**src/rtl/la_control_pkg.sv**
```systemverilog
// Shared register map, FSM encoding and CTRL bits for the LA capture controller.
// Snapshot readback is controlled by LA_CTRL_SNAPSHOT_READ_EN.
package la_control_pkg;

  localparam logic [5:0] OFF_SEL    = 6'h00;
  localparam logic [5:0] OFF_CTRL   = 6'h04;
  localparam logic [5:0] OFF_MASK   = 6'h08;
  localparam logic [5:0] OFF_VALUE  = 6'h0C;
  localparam logic [5:0] OFF_POST   = 6'h10;
  localparam logic [5:0] OFF_STATUS = 6'h14;
  localparam logic [5:0] OFF_DATA0  = 6'h20;
  localparam logic [5:0] OFF_DATA1  = 6'h24;
  localparam logic [5:0] OFF_DATA2  = 6'h28;
  localparam logic [5:0] OFF_DATA3  = 6'h2C;

  localparam int CTRL_ARM     = 0;
  localparam int CTRL_FREEZE  = 1;
  localparam int CTRL_RELEASE = 2;

  typedef enum logic [1:0] {
    ST_IDLE   = 2'd0,
    ST_ARMED  = 2'd1,
    ST_POST   = 2'd2,
    ST_FROZEN = 2'd3
  } la_state_e;

  function automatic logic [31:0] byte_merge(
    input logic [31:0] old_v,
    input logic [31:0] new_v,
    input logic [3:0]  sel
  );
    logic [31:0] r;
    r = old_v;
    for (int b = 0; b < 4; b++)
      if (sel[b]) r[8*b +: 8] = new_v[8*b +: 8];
    return r;
  endfunction

endpackage

```
**src/rtl/la_bank_mux.sv**
```systemverilog
// One 32-bit LA bank: picks the selected team's slice, zero when out of range.
// Snapshot readback is controlled by LA_CTRL_SNAPSHOT_READ_EN.
module la_bank_mux #(
  parameter int NUM_TEAMS = 1,
  parameter int BANK      = 0
) (
  input  logic [128*NUM_TEAMS-1:0] flat_i,
  input  logic [7:0]               sel_i,
  output logic [31:0]              bank_o
);

  always_comb begin
    bank_o = '0;
    for (int t = 1; t <= NUM_TEAMS; t++)
      if (sel_i == 8'(t))
        bank_o = flat_i[128*(t-1)+32*BANK +: 32];
  end

endmodule

```
**src/rtl/la_capture_ctrl.sv**
```systemverilog
// Wishbone LA output selector with trigger/freeze capture sequencer.
// Define LA_CTRL_SNAPSHOT_READ_EN to expose la_data_out at DATA0..DATA3.
module la_capture_ctrl
  import la_control_pkg::*;
#(
  parameter int          NUM_TEAMS = 1,
  parameter logic [31:0] BASE_ADDR = 32'h3000_0000
) (
  input  logic                     clk,
  input  logic                     nrst,
  input  logic                     wbs_stb_i,
  input  logic                     wbs_cyc_i,
  input  logic                     wbs_we_i,
  input  logic [3:0]               wbs_sel_i,
  input  logic [31:0]              wbs_dat_i,
  input  logic [31:0]              wbs_adr_i,
  output logic                     wbs_ack_o,
  output logic [31:0]              wbs_dat_o,
  input  logic [128*NUM_TEAMS-1:0] designs_la_data_flat,
  output logic [127:0]             la_data_out,
  output logic                     la_frozen_o
);

  logic        ack_q, ack_d;
  logic [31:0] dat_q, dat_d;
  logic [31:0] sel_q, sel_d;
  logic [31:0] mask_q, mask_d;
  logic [31:0] value_q, value_d;
  logic [15:0] post_q, post_d;
  logic [15:0] cnt_q, cnt_d;
  logic [127:0] la_q, la_d;
  la_state_e   state_q, state_d;

  logic        hit, acc, wr;
  logic [5:0]  off;
  logic        ctrl_wr, arm, frz, rel, match;
  logic [31:0] rdata;
  logic [127:0] live;

  for (genvar i = 0; i < 4; i++) begin : g_bank
    la_bank_mux #(
      .NUM_TEAMS(NUM_TEAMS),
      .BANK     (i)
    ) u_bank (
      .flat_i(designs_la_data_flat),
      .sel_i (sel_q[8*i +: 8]),
      .bank_o(live[32*i +: 32])
    );
  end

  assign off = wbs_adr_i[5:0];
  assign hit = wbs_cyc_i & wbs_stb_i &
               (wbs_adr_i[31:6] == BASE_ADDR[31:6]);
  assign acc = hit & ~ack_q;
  assign wr  = acc & wbs_we_i;

  assign ctrl_wr = wr & (off == OFF_CTRL) & wbs_sel_i[0];
  assign arm = ctrl_wr & wbs_dat_i[CTRL_ARM];
  assign frz = ctrl_wr & wbs_dat_i[CTRL_FREEZE];
  assign rel = ctrl_wr & wbs_dat_i[CTRL_RELEASE];

  assign match = ((la_q[31:0] ^ value_q) & mask_q) == 32'h0;

  always_comb begin
    sel_d   = sel_q;
    mask_d  = mask_q;
    value_d = value_q;
    post_d  = post_q;
    if (wr) begin
      unique case (off)
        OFF_SEL:   sel_d   = byte_merge(sel_q, wbs_dat_i, wbs_sel_i);
        OFF_MASK:  mask_d  = byte_merge(mask_q, wbs_dat_i, wbs_sel_i);
        OFF_VALUE: value_d = byte_merge(value_q, wbs_dat_i, wbs_sel_i);
        OFF_POST:  post_d  = byte_merge({16'h0, post_q},
                                        wbs_dat_i, wbs_sel_i) >> 0;
        default: ;
      endcase
    end
  end

  // CTRL commands take priority over any trigger match in the same cycle
  always_comb begin
    state_d = state_q;
    cnt_d   = cnt_q;
    if (rel) begin
      state_d = ST_IDLE;
      cnt_d   = '0;
    end else if (frz) begin
      state_d = ST_FROZEN;
      cnt_d   = '0;
    end else if (arm) begin
      state_d = ST_ARMED;
      cnt_d   = '0;
    end else begin
      unique case (state_q)
        ST_ARMED: begin
          if (match) begin
            if (post_q == 16'h0) begin
              state_d = ST_FROZEN;
            end else begin
              state_d = ST_POST;
              cnt_d   = post_q;
            end
          end
        end
        ST_POST: begin
          cnt_d = cnt_q - 16'h1;
          if (cnt_q == 16'h1) state_d = ST_FROZEN;
        end
        default: ;
      endcase
    end
  end

  // Gate on the next state so the sample present at the freeze edge is held
  assign la_d = (state_d == ST_FROZEN) ? la_q : live;

  always_comb begin
    rdata = '0;
    unique case (off)
      OFF_SEL:    rdata = sel_q;
      OFF_MASK:   rdata = mask_q;
      OFF_VALUE:  rdata = value_q;
      OFF_POST:   rdata = {16'h0, post_q};
      OFF_STATUS: rdata = {cnt_q, 14'h0, state_q};
`ifdef LA_CTRL_SNAPSHOT_READ_EN
      OFF_DATA0:  rdata = la_q[31:0];
      OFF_DATA1:  rdata = la_q[63:32];
      OFF_DATA2:  rdata = la_q[95:64];
      OFF_DATA3:  rdata = la_q[127:96];
`endif
      default:    rdata = '0;
    endcase
  end

  assign ack_d = acc;
  assign dat_d = (acc & ~wbs_we_i) ? rdata : 32'h0;

  always_ff @(posedge clk or negedge nrst) begin
    if (!nrst) begin
      ack_q   <= 1'b0;
      dat_q   <= '0;
      sel_q   <= '0;
      mask_q  <= '0;
      value_q <= '0;
      post_q  <= '0;
      cnt_q   <= '0;
      la_q    <= '0;
      state_q <= ST_IDLE;
    end else begin
      ack_q   <= ack_d;
      dat_q   <= dat_d;
      sel_q   <= sel_d;
      mask_q  <= mask_d;
      value_q <= value_d;
      post_q  <= post_d;
      cnt_q   <= cnt_d;
      la_q    <= la_d;
      state_q <= state_d;
    end
  end

  assign wbs_ack_o   = ack_q;
  assign wbs_dat_o   = dat_q;
  assign la_data_out = la_q;
  assign la_frozen_o = (state_q == ST_FROZEN);

endmodule

```
**config.mk**
```make
export PLATFORM = asap7
export DESIGN_NAME = la_capture_ctrl
export DESIGN_NICKNAME = d
export VERILOG_FILES = /design/src/rtl/la_control_pkg.sv /design/src/rtl/la_bank_mux.sv /design/src/rtl/la_capture_ctrl.sv
export SDC_FILE = /design/constraint.sdc
export NUM_CORES = 1
export LEC_CHECK = 0
export ABC_CLOCK_PERIOD_IN_PS = 392
export BUFFER_PORTS_ARGS = -buffer_cell BUFx4_ASAP7_75t_R
export CORE_UTILIZATION = 57
export CORNER = BC
export DETAILED_ROUTE_END_ITERATION = 6
export PLACE_DENSITY = 0.93
export SYNTH_ARGS = -nofsm -noshare
export SYNTH_HDL_FRONTEND = slang
export SYNTH_HIERARCHICAL = 1
export SYNTH_MINIMUM_KEEP_SIZE = 0
export SYNTH_SLANG_ARGS = --single-unit
```
**constraint.sdc**
```tcl
# times in ps, capacitances in fF
create_clock -name clk -period 392 [get_ports clk]
set_clock_uncertainty 10 [all_clocks]
set_input_delay 19.6 -clock clk [delete_from_list [all_inputs] [get_ports clk]]
set_output_delay 19.6 -clock clk [all_outputs]
set_load 3 [all_outputs]
```
# After elaboration in Yosys (flattened, before gate mapping)
# Cells that the tools add are included.
[totals]
ff_bits = 291
inputBits = 201
word_cells = 89
[op_classes]
add_sub_neg = 1
n_eq_ne = 17
n_mux = 19
n_bitwise = 14
reduce_logical = 19
[ops]
columns = ["cell", "count"]
rows = [
  ["$mux W32", 5],
  ["$pmux W32 S5", 1],
  ["$mux W16", 5],
  ["$reduce_and A3 Y1", 15],
  ["$and A32 B32 Y32", 1],
  ["$eq A8 B1 Y1 const B", 4],
  ["$logic_not A32 Y1", 1],
  ["$pmux W16 S2", 1],
  ["$xor A32 B32 Y32", 1],
  ["$eq A26 B24 Y1 const B", 1],
  ["$eq A16 B1 Y1 const B", 1],
  ["$logic_not A16 Y1", 1],
  ["$sub A16 B1 Y16 const B", 1],
  ["$eq A6 B4 Y1 const B", 2],
  ["$eq A6 B5 Y1 const B", 2],
  ["$and A1 B1 Y1", 10],
  ["$mux W2", 5],
  ["$ne A5 B5 Y1 const B", 2],
  ["$eq A2 B2 Y1 const B", 3],
  ["$eq A6 B3 Y1 const B", 1],
  ["$logic_not A6 Y1", 1],
  ["$reduce_bool A5 Y1", 1],
  ["$pmux W2 S2", 1],
  ["$eq A2 B1 Y1 const B", 1],
  ["2 further kinds", 3],
]

# Logic depth before layout (Yosys ltp)
# Gate-level depths: netlist (run 1).
[logic_depth]
word_depth = 11
mapped_depth = 11
mapped_depth_nobuf = 8

# Hierarchy
# Netlist (run 1), hierarchy kept.
[modules_own_cells]
columns = ["mod", "instances", "cells_per_inst", "area_each_um2", "seq_area_each_um2"]
rows = [
  ["la_capture_ctrl", 1, 1420, 212.343, 110.312],
  ["la_bank_mux", 4, 40, 4.418, 0.000],
]

# Least setup slack after synthesis (run 1)
# OpenSTA, ideal clock, no wires.
[synth_timing]
path_type = "reg-to-reg"
start = "register ack_q, in the netlist wbs_ack_o"
end = "register la_q[107], in the netlist la_data_out[107]"
setup_ps = 14.7
arrival_time_ps = 270.0
required_time_ps = 367.3
path_slack_ps = 97.3
stages_incl_launch_ff = 11
n_path_buf = 2
cell_sequence = "DFFASRHQNx1 > INVx1 > OR5x1 > OR5x1 > OR4x1 > OR3x1 > OA21x2 > NOR2x2 > BUFx4f > BUFx3 > AO21x2"
[synth_via]
elab_chain_len = 10
elab_cells_between_ends = 12
cone_classes = "eq/ne: 1; mux: 3; bitwise: 8"
[synth_lines]
columns = ["item", "line_no", "source"]
rows = [
  ["from (decl)", "la_capture_ctrl.sv:24", "logic ack_q, ack_d;"],
  ["from (signal assigned)", "la_capture_ctrl.sv:151", "ack_q <= ack_d;"],
  ["$not A1 Y1 (*)", "la_capture_ctrl.sv:54", "assign acc = hit & ~ack_q;"],
  ["$and A1 B1 Y1 (*)", "la_capture_ctrl.sv:54", ""],
  ["$and A1 B1 Y1 (*)", "la_capture_ctrl.sv:55", "assign wr = acc & wbs_we_i;"],
  ["$and A1 B1 Y1 (*) (2 in a row)", "la_capture_ctrl.sv:57", "assign ctrl_wr = wr & (off == OFF_CTRL) & wbs_sel_i[0];"],
  ["$and A1 B1 Y1", "la_capture_ctrl.sv:58", "assign arm = ctrl_wr & wbs_dat_i[CTRL_ARM];"],
  ["$mux W2", "la_capture_ctrl.sv:91", "end else if (arm) begin"],
  ["$mux W2", "la_capture_ctrl.sv:88", "end else if (frz) begin"],
  ["$mux W2 (*)", "la_capture_ctrl.sv:85", "if (rel) begin"],
  ["$eq A2 B2 Y1 (*)", "la_capture_ctrl.sv:116", "assign la_d = (state_d == ST_FROZEN) ? la_q : live;"],
  ["to (signal assigned)", "la_capture_ctrl.sv:158", "la_q <= la_d;"],
  ["to (decl)", "la_capture_ctrl.sv:31", "logic [127:0] la_q, la_d;"],
]
# Mark *: on every way between the ends. The rest lies on a longest branch, timed or not.
# A chain may end at the register's enable or synchronous reset.

# Worst setup path after layout (run 1)
[layout_timing]
start = "register ack_q, in the netlist wbs_ack_o"
end = "register la_q[59], in the netlist la_data_out[59]"
# The elaborated chain is that of the path after synthesis.

==> results of run 1 <==
## power by group through the flow
stage               Clock (W)  Combinational, W  Sequential (W)
floorplan                   0         0.0000439        0.000746
global placement            0          0.000153        0.000747
detailed placement          0          0.000153        0.000747
CTS                  0.000947          0.000241        0.000730
global route         0.000994          0.000270        0.000729
finish               0.000966          0.000262        0.000730
## registers in the layout (all words and copies together), names as in the netlist
| name | cells |
|---|---|
| la_data_out | 128 |
| mask_q | 32 |
| sel_q | 32 |
| value_q | 32 |
| wbs_dat_o | 32 |
| cnt_q | 16 |
| post_q | 16 |
| state_q | 2 |
| wbs_ack_o | 1 |
## kinds of logic (layout without fill, tap and decap cells)
family                 after synthesis  in the layout  synth area share (%)
buffers and inverters              350           1199                 9.064
other                                1            291               0.01902
XOR/XNOR                            33             33                 2.301
flip-flops                         291            291                 47.96
AND/OR/NAND/NOR                    383            383                 16.38
AO/OA/AOI/OAI                      522            522                 24.28
## layout make-up
cell class / instances / share of cell area (%)
Clock buffer: 55 / 2.640
Clock inverter: 2 / 0.04972
Inverter: 243 / 3.295
Multi-Input combinational cell: 938 / 30.63
Sequential cell: 291 / 34.20
Tap cell: 148 / 1.338
Tie cell: 291 / 3.946
Timing Repair Buffer: 899 / 23.89
## worst min path at each step
stage                              endpoint  slack, ps  cells after the start
3_5_place_dp   la_data_out[116]$_DFFE_PN0N_         16                      1
4_1_cts         la_data_out[20]$_DFFE_PN0N_        -22                      4
3_3_place_gp   la_data_out[116]$_DFFE_PN0N_         16                      1
5_1_grt         la_data_out[57]$_DFFE_PN0N_       -0.8                      6
2_1_floorplan          cnt_q[0]$_DFFE_PN0P_         -7                      0
6_report        la_data_out[24]$_DFFE_PN0N_          2                      6
## synthesized netlist by cell type, drive strengths merged (5+ instances only)
library cell	count	area (um2)
DFFASRHQN	291	110.3
OA21	245	25.00
INV	243	10.63
AO21	199	18.87
AND2	146	15.10
BUF	107	10.22
NOR2	84	7.407
NAND2	71	6.211
OA222	28	4.899
AND4	20	2.041
OAI22	20	2.916
XNOR2	19	3.047
AND3	15	1.312
OR3	15	1.312
OR4	15	1.531
XOR2	14	2.245
OA22	11	1.604
AND5	8	1.633
AO22	5	0.6561
AOI21	5	0.5832
## stage by stage
step	setup slack [ps]	hold WS, ps	util (%)
floorplan	97.31	-7.304	-
global placement	53.38	15.87	69.00
detailed placement	48.91	16.20	69.00
CTS	63.26	-21.70	79.74
global route	38.68	-0.8247	80.58
finish	41.38	1.877	80.58
## worst max-delay path, delay by kind of cell, from the launching register on
family	cells	cell delay, ps
AND/OR/NAND/NOR	4	134
AO/OA/AOI/OAI	3	77
flip-flops	1	40
buffers and inverters	2	36
## layer usage
| metal | global-route usage, % | part of all wire [%] |
|---|---|---|
| M6 | 0 | 0.013 |
| M3 | 38.24 | 52 |
| M4 | 4.836 | 16 |
| M2 | 35.20 | 25 |
| M5 | 7.231 | 6.8 |
| M7 | 0 | 0.040 |
## repair_timing
item	CTS	global route
hold endpoints to repair	404	38
hold buffers	471	46
setup endpoints to repair	0	0
==> metrics.txt, run 1 <==
fraction of final layout cells sized beyond drive strength 1 56.23%; final setup violation count 0; Final Critical Period 350.6 ps; Antenna Diode Count 0; Int Power 0.001423 W; setup repair after global routing missed its margin false; total negative slack for setup checks 0 ps; Cell Pwr Density 6072 nW/um2; Syn. warnings 36; cts bufs inserted 35; Avg Inst Size Synth 0.1456 um2; fraction of the cycle the final worst path needs 89.44%; leading register cell type out of synthesis DFFASRHQNx1_ASAP7_75t_R; result of the run finished, final reports clean; reported net switching power 0.0005355 W; commonest non-fill, non-tap cells in the layout BUFx2_ASAP7_75t_R (526), BUFx4_ASAP7_75t_R (366), DFFASRHQNx1_ASAP7_75t_R (291), TIEHIx1_ASAP7_75t_R (291), OA21x2_ASAP7_75t_R (245); delay contributed by the slowest stage of the critical path 41 ps; dpl cells 2293; wire length of the first global-routing pass 10640 um; share of synthesized area occupied by flip-flops and latches 47.96%; reg2reg setup slack 41 ps; destination of the critical timing path la_data_out[59]$_DFFE_PN0N_; RePlAce Congestion 0.6134; max-slew violation count 0; number of DRC markers in iteration 0 697; CP startpoint kind register; H-Tree Level Count 2; Post-route DRC 0; upper clock frequency limit 2.852 GHz; total wirelength of the detailed-routed design 7515 um; length in cells of the worst reg-to-reg path 9; M4 WL 1176 um; CP Data Arrival Time 399 ps; number of distinct library cells after synthesis 37; multi-input combinational cell area 98.81 um2; die boundary height 22.09 um; Hold Path Origin designs_la_data_flat[24]; detailed-routing wirelength on M2 1904 um; maximum number of pins on one net before global-route repair 120; placeable core region 400.3 um2; detailed placer's ending HPWL 4351 um; Non-Filler Instances 2867; leakage power summed over all cells 202.0 nW; post-detailed-route count of antenna-violating nets 0; clock latency on the worst-skew pair 75 ps; global route total overflow 0; average detailed-routed wire length per instance 2.621 um; total clock sinks 291; type of the worst setup path reg -> reg; Worst slew margin 5.033%; required time of the critical path 440 ps; Post-Syn Area 230.0 um2; x dimension of the die 22.09 um; TritonCTS clock tree done; final std cell area, no fill 322.5 um2; maximum count of clock buffers along a single path 3; root buffer cell BUFx4_ASAP7_75t_R; Switching Fraction 27.34%; Via-to-Cell Ratio 7.362; vias after detailed routing 21106; clock transition time at the flip-flop clock pins of the worst setup and hold paths 14 ps; total track usage 17.47%; Critical Path Source wbs_ack_o$_DFF_PN0_; Worst VDD drop 3.083 mV; power share of the clock group 49.3%; CP max-delay cell OR4x1_ASAP7_75t_R; proportion of register bits with asynchronous set or reset after synthesis 100.0%; length of routed M3 wiring 3917 um; actual slew at the worst max-slew pin 303.9 ps; floorplan die area 487.9 um2; kind of end point of the critical path register; number of search-and-repair iterations in the first detailed-routing pass 5; Starting Density 57.46%; worst reg2reg endpoint la_data_out[59]$_DFFE_PN0N_; setup repair bufs after CTS 0; sequence of cells on the critical path INVx1 -> OR5x1 -> OR5x1 -> OR4x1 -> NOR2x1 -> OA21x2 -> BUFx6f -> OA21x2 -> AO21x2; area growth from synthesis to layout 40.23%; count of state elements after synthesis 291; max-cap viol count 0; most frequent standard cell in the layout excluding fill and tap cells BUFx2_ASAP7_75t_R; final net count 2900; Site Rows 74; Syn Inst Count 1580; largest driver fanout on the critical path 62; worst min path class in -> reg; origin of the critical flop-to-flop path wbs_ack_o$_DFF_PN0_; Resize count post-CTS 0; sequential cell fraction of total power 37.3%; via count of the first global-routing pass 19162; number of I/O pins 363; total power consumption of the routed design 0.001958 W; Area after DPL 276.2 um2; portion of total power attributed to combinational logic 13.4%; number of buffers inserted by port buffering 362; Final Hold Violating Endpoints 0; number of fillers in the final layout 1439; register cell area after layout 110.3 um2
Power figures use the tool's default switching activity.
==> inputs of run 2 (changes only) <==
CORE_MARGIN = 1.5   (was not set)
GPL_TIMING_DRIVEN = 0   (was not set)
==> metrics.txt, run 2 (same netlist as run 1, synthesis figures left out) <==
number of I/O pins 363 (unchanged); Post-route DRC 0 (unchanged); vias after detailed routing 22221 (was 21106); TritonCTS clock tree done (unchanged); area growth from synthesis to layout 44.56% (was 40.23%); worst min path class in -> async (was in -> reg); M4 demand-to-capacity share in global routing 5.801% (was 4.836%); leakage power summed over all cells 215.1 nW (was 202.0 nW); fraction of final layout cells sized beyond drive strength 1 57.85% (was 56.23%); Final Critical Period 330.6 ps (was 350.6 ps); CP startpoint kind register (unchanged); maximum count of clock buffers along a single path 3 (unchanged); clock transition time at the flip-flop clock pins of the worst setup and hold paths 13 ps (was 14 ps); length in cells of the worst reg-to-reg path 10 (was 9); most frequent standard cell in the layout excluding fill and tap cells BUFx2_ASAP7_75t_R (unchanged); worst reg2reg endpoint la_data_out[23]$_DFFE_PN0N_ (was la_data_out[59]$_DFFE_PN0N_); Final Hold Violating Endpoints 0 (unchanged); wire length of the first global-routing pass 11630 um (was 10640 um); number of buffers inserted by port buffering 362 (unchanged); minimum hold slack 4.193 ps (was 1.877 ps); maximum number of pins on one net before global-route repair 101 (was 120); reg2reg setup slack 61 ps (was 41 ps); max-cap viol count 0 (unchanged); number of buffer and inverter stages on the critical path 2 (unchanged); fraction of the cycle the final worst path needs 84.33% (was 89.44%); RePlAce Congestion 0.6499 (was 0.6134); largest driver fanout on the critical path 10 (was 62); average detailed-routed wire length per instance 2.836 um (was 2.621 um); setup repair after global routing missed its margin false (unchanged); final net count 3000 (was 2900); dpl cells 2381 (was 2293); Starting Density 58.25% (was 57.46%); clock latency on the worst-skew pair 73 ps (was 75 ps); Via-to-Cell Ratio 7.484 (was 7.362); origin of the critical flop-to-flop path value_q[28]$_DFFE_PN0P_ (was wbs_ack_o$_DFF_PN0_); Worst VDD drop 2.764 mV (was 3.083 mV); post-detailed-route count of antenna-violating nets 0 (unchanged); CP Data Arrival Time 378 ps (was 399 ps); global route total overflow 0 (unchanged); CP max-delay cell DFFASRHQNx1_ASAP7_75t_R (was OR4x1_ASAP7_75t_R); most heavily used metal layer in global routing M3 (unchanged); total wirelength of the detailed-routed design 8419 um (was 7515 um); result of the run finished, final reports clean (unchanged); sequence of cells on the critical path XOR2x2 -> AO22x1 -> OR4x1 -> OR4x1 -> OA31x2 -> OAI22x1 -> BUFx3 -> BUFx3 -> OA21x2 -> AO21x2 (was INVx1 -> OR5x1 -> OR5x1 -> OR4x1 -> NOR2x1 -> OA21x2 -> BUFx6f -> OA21x2 -> AO21x2); Non-Filler Instances 2969 (was 2867); placeable core region 394.9 um2 (was 400.3 um2); upper clock frequency limit 3.025 GHz (was 2.852 GHz); total track usage 17.43% (was 17.47%); M2 GRT Util 34.15% (was 35.20%); M3 usage 38.07% (was 38.24%); number of cells on the critical path 10 (was 9); total clock sinks 291 (unchanged); commonest non-fill, non-tap cells in the layout BUFx2_ASAP7_75t_R (596), BUFx4_ASAP7_75t_R (366), DFFASRHQNx1_ASAP7_75t_R (291), TIEHIx1_ASAP7_75t_R (291), OA21x2_ASAP7_75t_R (245) (was BUFx2_ASAP7_75t_R (526), BUFx4_ASAP7_75t_R (366), DFFASRHQNx1_ASAP7_75t_R (291), TIEHIx1_ASAP7_75t_R (291), OA21x2_ASAP7_75t_R (245)); cts bufs inserted 35 (unchanged); delay contributed by the slowest stage of the critical path 55 ps (was 41 ps); kind of end point of the critical path register (unchanged); number of search-and-repair iterations in the first detailed-routing pass 4 (was 5); max reg flops 128 (unchanged); total negative slack for setup checks 0 ps (unchanged); Antenna Diode Count 0 (unchanged); actual slew at the worst max-slew pin 304.3 ps (was 303.9 ps); detailed placer's ending HPWL 5012 um (was 4351 um); x dimension of the die 23.09 um (was 22.09 um); Cell Pwr Density 5994 nW/um2 (was 6072 nW/um2); required time of the critical path 439 ps (was 440 ps); Critical Path Source value_q[28]$_DFFE_PN0P_ (was wbs_ack_o$_DFF_PN0_); max-slew violation count 0 (unchanged); gate family responsible for the most delay along the worst path compound AO/OA/AOI/OAI gates (was simple AND/OR/NAND/NOR gates); type of the worst setup path reg -> reg (unchanged); root buffer cell BUFx4_ASAP7_75t_R (unchanged); number of DRC markers in iteration 0 554 (was 697); die boundary height 23.09 um (was 22.09 um); H-Tree Level Count 2 (unchanged); Worst slew margin 4.902% (was 5.033%); via count of the first global-routing pass 20188 (was 19162); Site Rows 73 (was 74); final setup violation count 0 (unchanged); floorplan die area 533.1 um2 (was 487.9 um2)
==> run 2: how the worst max path moves through the flow <==
stage                                         endpoint
final                      la_data_out[23]$_DFFE_PN0N_
after detailed placement  la_data_out[107]$_DFFE_PN0N_
after floorplan           la_data_out[107]$_DFFE_PN0N_
after global placement    la_data_out[107]$_DFFE_PN0N_
after global routing             post_q[6]$_DFFE_PN0P_
after CTS                        post_q[6]$_DFFE_PN0P_
==> run 2: per-stage QoR <==
step           setup WS, ps  area, um2  power [W]  util [%]
2_1_floorplan         97.31      242.7  0.0007904         -
3_3_place_gp          67.24      283.9  0.0009009     71.90
3_5_place_dp          65.45      284.9  0.0009020     72.15
4_1_cts               71.80      329.8   0.001955     83.52
5_1_grt               61.23      332.5   0.002029     84.20
6_report              61.44      332.5   0.001993     84.20
==> run 2: repair_timing <==
item,4_1_cts,5_1_grt
hold buffers,490,37
setup buffers,0,0
hold endpoints to repair,540,30
gates resized for setup,0,0
==> run 2: worst min-delay path: stages <==
cell	delay (ps)
BUFx2_ASAP7_75t_R	10
BUFx2_ASAP7_75t_R	12
BUFx2_ASAP7_75t_R	13
BUFx6f_ASAP7_75t_R	10
BUFx2_ASAP7_75t_R	11
BUFx2_ASAP7_75t_R	36
==> run 2: metal layers <==
metal  part of all wire (%)  routed length [um]  vias to the layer above
M1                        -                   -                     7346
M7                    0.071                   6                        -
M6                    0.071                   6                        4
M5                      7.3                 612                        8
M3                       52                4346                     2872
M2                       25                2105                    11461
M4                       16                1343                      530
==> run 2: power breakdown <==
| group | switching, W | internal [W] | leakage, nW |
|---|---|---|---|
| registers | 0.00000000250 | 0.000731 | 32.1 |
| logic | 0.000118 | 0.000146 | 175 |
| clock network | 0.000415 | 0.000584 | 7.76 |
| total | 0.000533 | 0.00146 | 215 |
==> run 2: final cells by class <==
cell class | instances | area, um2
tie | 291 | 12.73
clock buffer | 61 | 9.171
tap | 146 | 4.257
fill | 1393 | 62.37
timing repair buffer | 892 | 76.37
inverter | 243 | 10.63
multi-input combinational | 938 | 98.81
sequential | 291 | 110.3
buffer | 107 | 10.22
==> inputs of run 3 (changes only) <==
ABC_CLOCK_PERIOD_IN_PS = 310   (was 392)
clock period = 310 ps   (was 392 ps; I/O delays follow)
==> metrics.txt, run 3 (same netlist as run 1, synthesis figures left out) <==
Via-to-Cell Ratio 7.571 (was 7.484); destination of the critical timing path la_data_out[104]$_DFFE_PN0N_ (was la_data_out[23]$_DFFE_PN0N_); multi-input combinational cell area 99.03 um2 (was 98.81 um2); via count of the first global-routing pass 20315 (was 20188); total track usage 17.66% (was 17.43%); worst min path class in -> reg (was in -> async); M4 WL 1488 um (was 1343 um); detailed-routing wirelength on M2 2154 um (was 2105 um); die boundary height 23.09 um (unchanged); final setup violation count 132 (was 0); wire length of the first global-routing pass 11740 um (was 11630 um); most frequent standard cell in the layout excluding fill and tap cells BUFx2_ASAP7_75t_R (unchanged); number of I/O pins 363 (unchanged); floorplan die area 533.1 um2 (unchanged); sequence of cells on the critical path XOR2x2 -> AO22x1 -> OR4x1 -> OR4x1 -> OA31x2 -> OAI22x1 -> BUFx3 -> BUFx6f -> BUFx3 -> OA21x2 -> AO21x2 (was XOR2x2 -> AO22x1 -> OR4x1 -> OR4x1 -> OA31x2 -> OAI22x1 -> BUFx3 -> BUFx3 -> OA21x2 -> AO21x2); maximum count of clock buffers along a single path 3 (unchanged); cts bufs inserted 35 (unchanged); Cell Pwr Density 7434 nW/um2 (was 5994 nW/um2); Site Rows 73 (unchanged); global route total overflow 0 (unchanged); Worst VDD drop 3.831 mV (was 2.764 mV); Critical Path Source la_data_out[25]$_DFFE_PN0N_ (was value_q[28]$_DFFE_PN0P_); largest driver fanout on the critical path 10 (unchanged); average detailed-routed wire length per instance 2.947 um (was 2.836 um); root buffer cell BUFx4_ASAP7_75t_R (unchanged); max-cap viol count 0 (unchanged); TritonCTS clock tree done (unchanged); delay contributed by the slowest stage of the critical path 50 ps (was 55 ps); commonest non-fill, non-tap cells in the layout BUFx2_ASAP7_75t_R (654), BUFx4_ASAP7_75t_R (366), DFFASRHQNx1_ASAP7_75t_R (291), TIEHIx1_ASAP7_75t_R (291), OA21x2_ASAP7_75t_R (245) (was BUFx2_ASAP7_75t_R (596), BUFx4_ASAP7_75t_R (366), DFFASRHQNx1_ASAP7_75t_R (291), TIEHIx1_ASAP7_75t_R (291), OA21x2_ASAP7_75t_R (245)); x dimension of the die 23.09 um (unchanged); register cell area after layout 110.3 um2 (unchanged); reg2reg setup slack -12 ps (was 61 ps); violated checks setup timing; number of fillers in the final layout 1268 (was 1393); setup repair after global routing missed its margin true (was false); minimum hold slack 4.022 ps (was 4.193 ps); final net count 3080 (was 3000); kind of end point of the critical path register (unchanged); actual slew at the worst max-slew pin 249.8 ps (was 304.3 ps); Starting Density 58.25% (unchanged); upper clock frequency limit 3.108 GHz (was 3.025 GHz); CP Data Arrival Time 368 ps (was 378 ps); Final Critical Period 321.7 ps (was 330.6 ps); total negative slack for setup checks -705.8 ps (was 0 ps); smallest setup slack after layout -11.74 ps (was 61.44 ps); Post-route DRC 0 (unchanged); CP startpoint kind register (unchanged); RePlAce Congestion 0.6499 (unchanged); detailed placer's ending HPWL 5012 um (unchanged); worst reg2reg endpoint la_data_out[104]$_DFFE_PN0N_ (was la_data_out[23]$_DFFE_PN0N_); total wirelength of the detailed-routed design 8985 um (was 8419 um); maximum number of pins on one net before global-route repair 101 (unchanged); max reg flops 128 (unchanged); type of the worst setup path reg -> reg (unchanged); total clock sinks 291 (unchanged); max-slew violation count 0 (unchanged); number of DRC markers in iteration 0 679 (was 554); Worst slew margin 21.93% (was 4.902%); result of the run finished, violations left (was finished, final reports clean); Antenna Diode Count 0 (unchanged); required time of the critical path 356 ps (was 439 ps); H-Tree Level Count 2 (unchanged); clock latency on the worst-skew pair 75 ps (was 73 ps); post-detailed-route count of antenna-violating nets 0 (unchanged); fraction of the cycle the final worst path needs 103.8% (was 84.33%); fraction of final layout cells sized beyond drive strength 1 59.15% (was 57.85%); vias after detailed routing 23083 (was 22221); CP max-delay cell DFFASRHQNx1_ASAP7_75t_R (unchanged); clock transition time at the flip-flop clock pins of the worst setup and hold paths 13 ps (about the same); area growth from synthesis to layout 47.97% (was 44.56%); placeable core region 394.9 um2 (unchanged); origin of the critical flop-to-flop path la_data_out[25]$_DFFE_PN0N_ (was value_q[28]$_DFFE_PN0P_); total power consumption of the routed design 0.002530 W (was 0.001993 W); leakage power summed over all cells 226.1 nW (was 215.1 nW); number of search-and-repair iterations in the first detailed-routing pass 6 (was 4); length in cells of the worst reg-to-reg path 11 (was 10); length of routed M3 wiring 4620 um (was 4346 um); Final Hold Violating Endpoints 0 (unchanged); number of buffers inserted by port buffering 362 (unchanged)
==> run 3: worst max-delay path: cells and delay by family (launching register included) <==
| family | cells | cell delay [ps] |
|---|---|---|
| compound gates | 5 | 95 |
| buf+inv | 3 | 57 |
| simple gates | 2 | 60 |
| xor+xnor | 1 | 26 |
| flops | 1 | 50 |
==> run 3: stage by stage <==
stage	setup WS, ps	utilization, %	std cells	area [um2]
final	-11.74	86.19	3049	340.4
after global routing	-11.85	86.19	3049	340.4
after CTS	0.07921	83.68	2939	330.4
after detailed placement	-12.45	72.15	2381	284.9
after global placement	-10.66	71.90	2378	283.9
after floorplan	15.31	-	1870	242.7
==> run 3: where the power goes <==
group / internal (W) / leakage, nW / switching [W] / total, W
combinational: 0.000182 / 186 / 0.000150 / 0.000332
sequential: 0.000923 / 32.1 / 0.00000000316 / 0.000923
clock: 0.000738 / 7.76 / 0.000537 / 0.00128
==> run 3: area by class of cell <==
cell class              count  share of cell area, %
clock buffers              61                  2.694
flip-flops and latches    291                  32.41
tie cells                 291                  3.740
well taps                 146                  1.251
multi-input cells         938                  29.10
repair buffers            973                  24.30
inverters                 243                  3.123
plain buffers             106                  3.388
==> run 3: how the worst min path moves through the flow <==
stage	start	end	slack [ps]	depth (start not counted)
final	wbs_dat_i[30]	sel_q[30]$_DFFE_PN0P_	4	6
after global routing	wbs_dat_i[30]	sel_q[30]$_DFFE_PN0P_	-0.05	6
after CTS	designs_la_data_flat[40]	la_data_out[40]$_DFFE_PN0N_	-27	4
after detailed placement	nrst	la_data_out[115]$_DFFE_PN0N_	8	1
after global placement	wbs_dat_i[22]	value_q[22]$_DFFE_PN0P_	28	2
after floorplan	nrst	cnt_q[0]$_DFFE_PN0P_	-11	0
==> run 3: metal layers <==
metal	up-vias	global-route usage, %	share of wire (%)
M1	7505	-	-
M2	11917	34.67	24
M3	3018	38.75	51
M4	601	5.750	17
M5	30	6.974	7.6
M6	12	0.02306	0.14
M7	-	0.07386	0.27
==> run 3: what timing repair did <==
action                     4_1_cts  5_1_grt
resized for setup                3       49
setup endpoints to repair      127      137
pin swaps                        4        7
hold buffers                   492       95
setup buffers                    5       13
gates cloned                     0        3
hold endpoints to repair       542       38
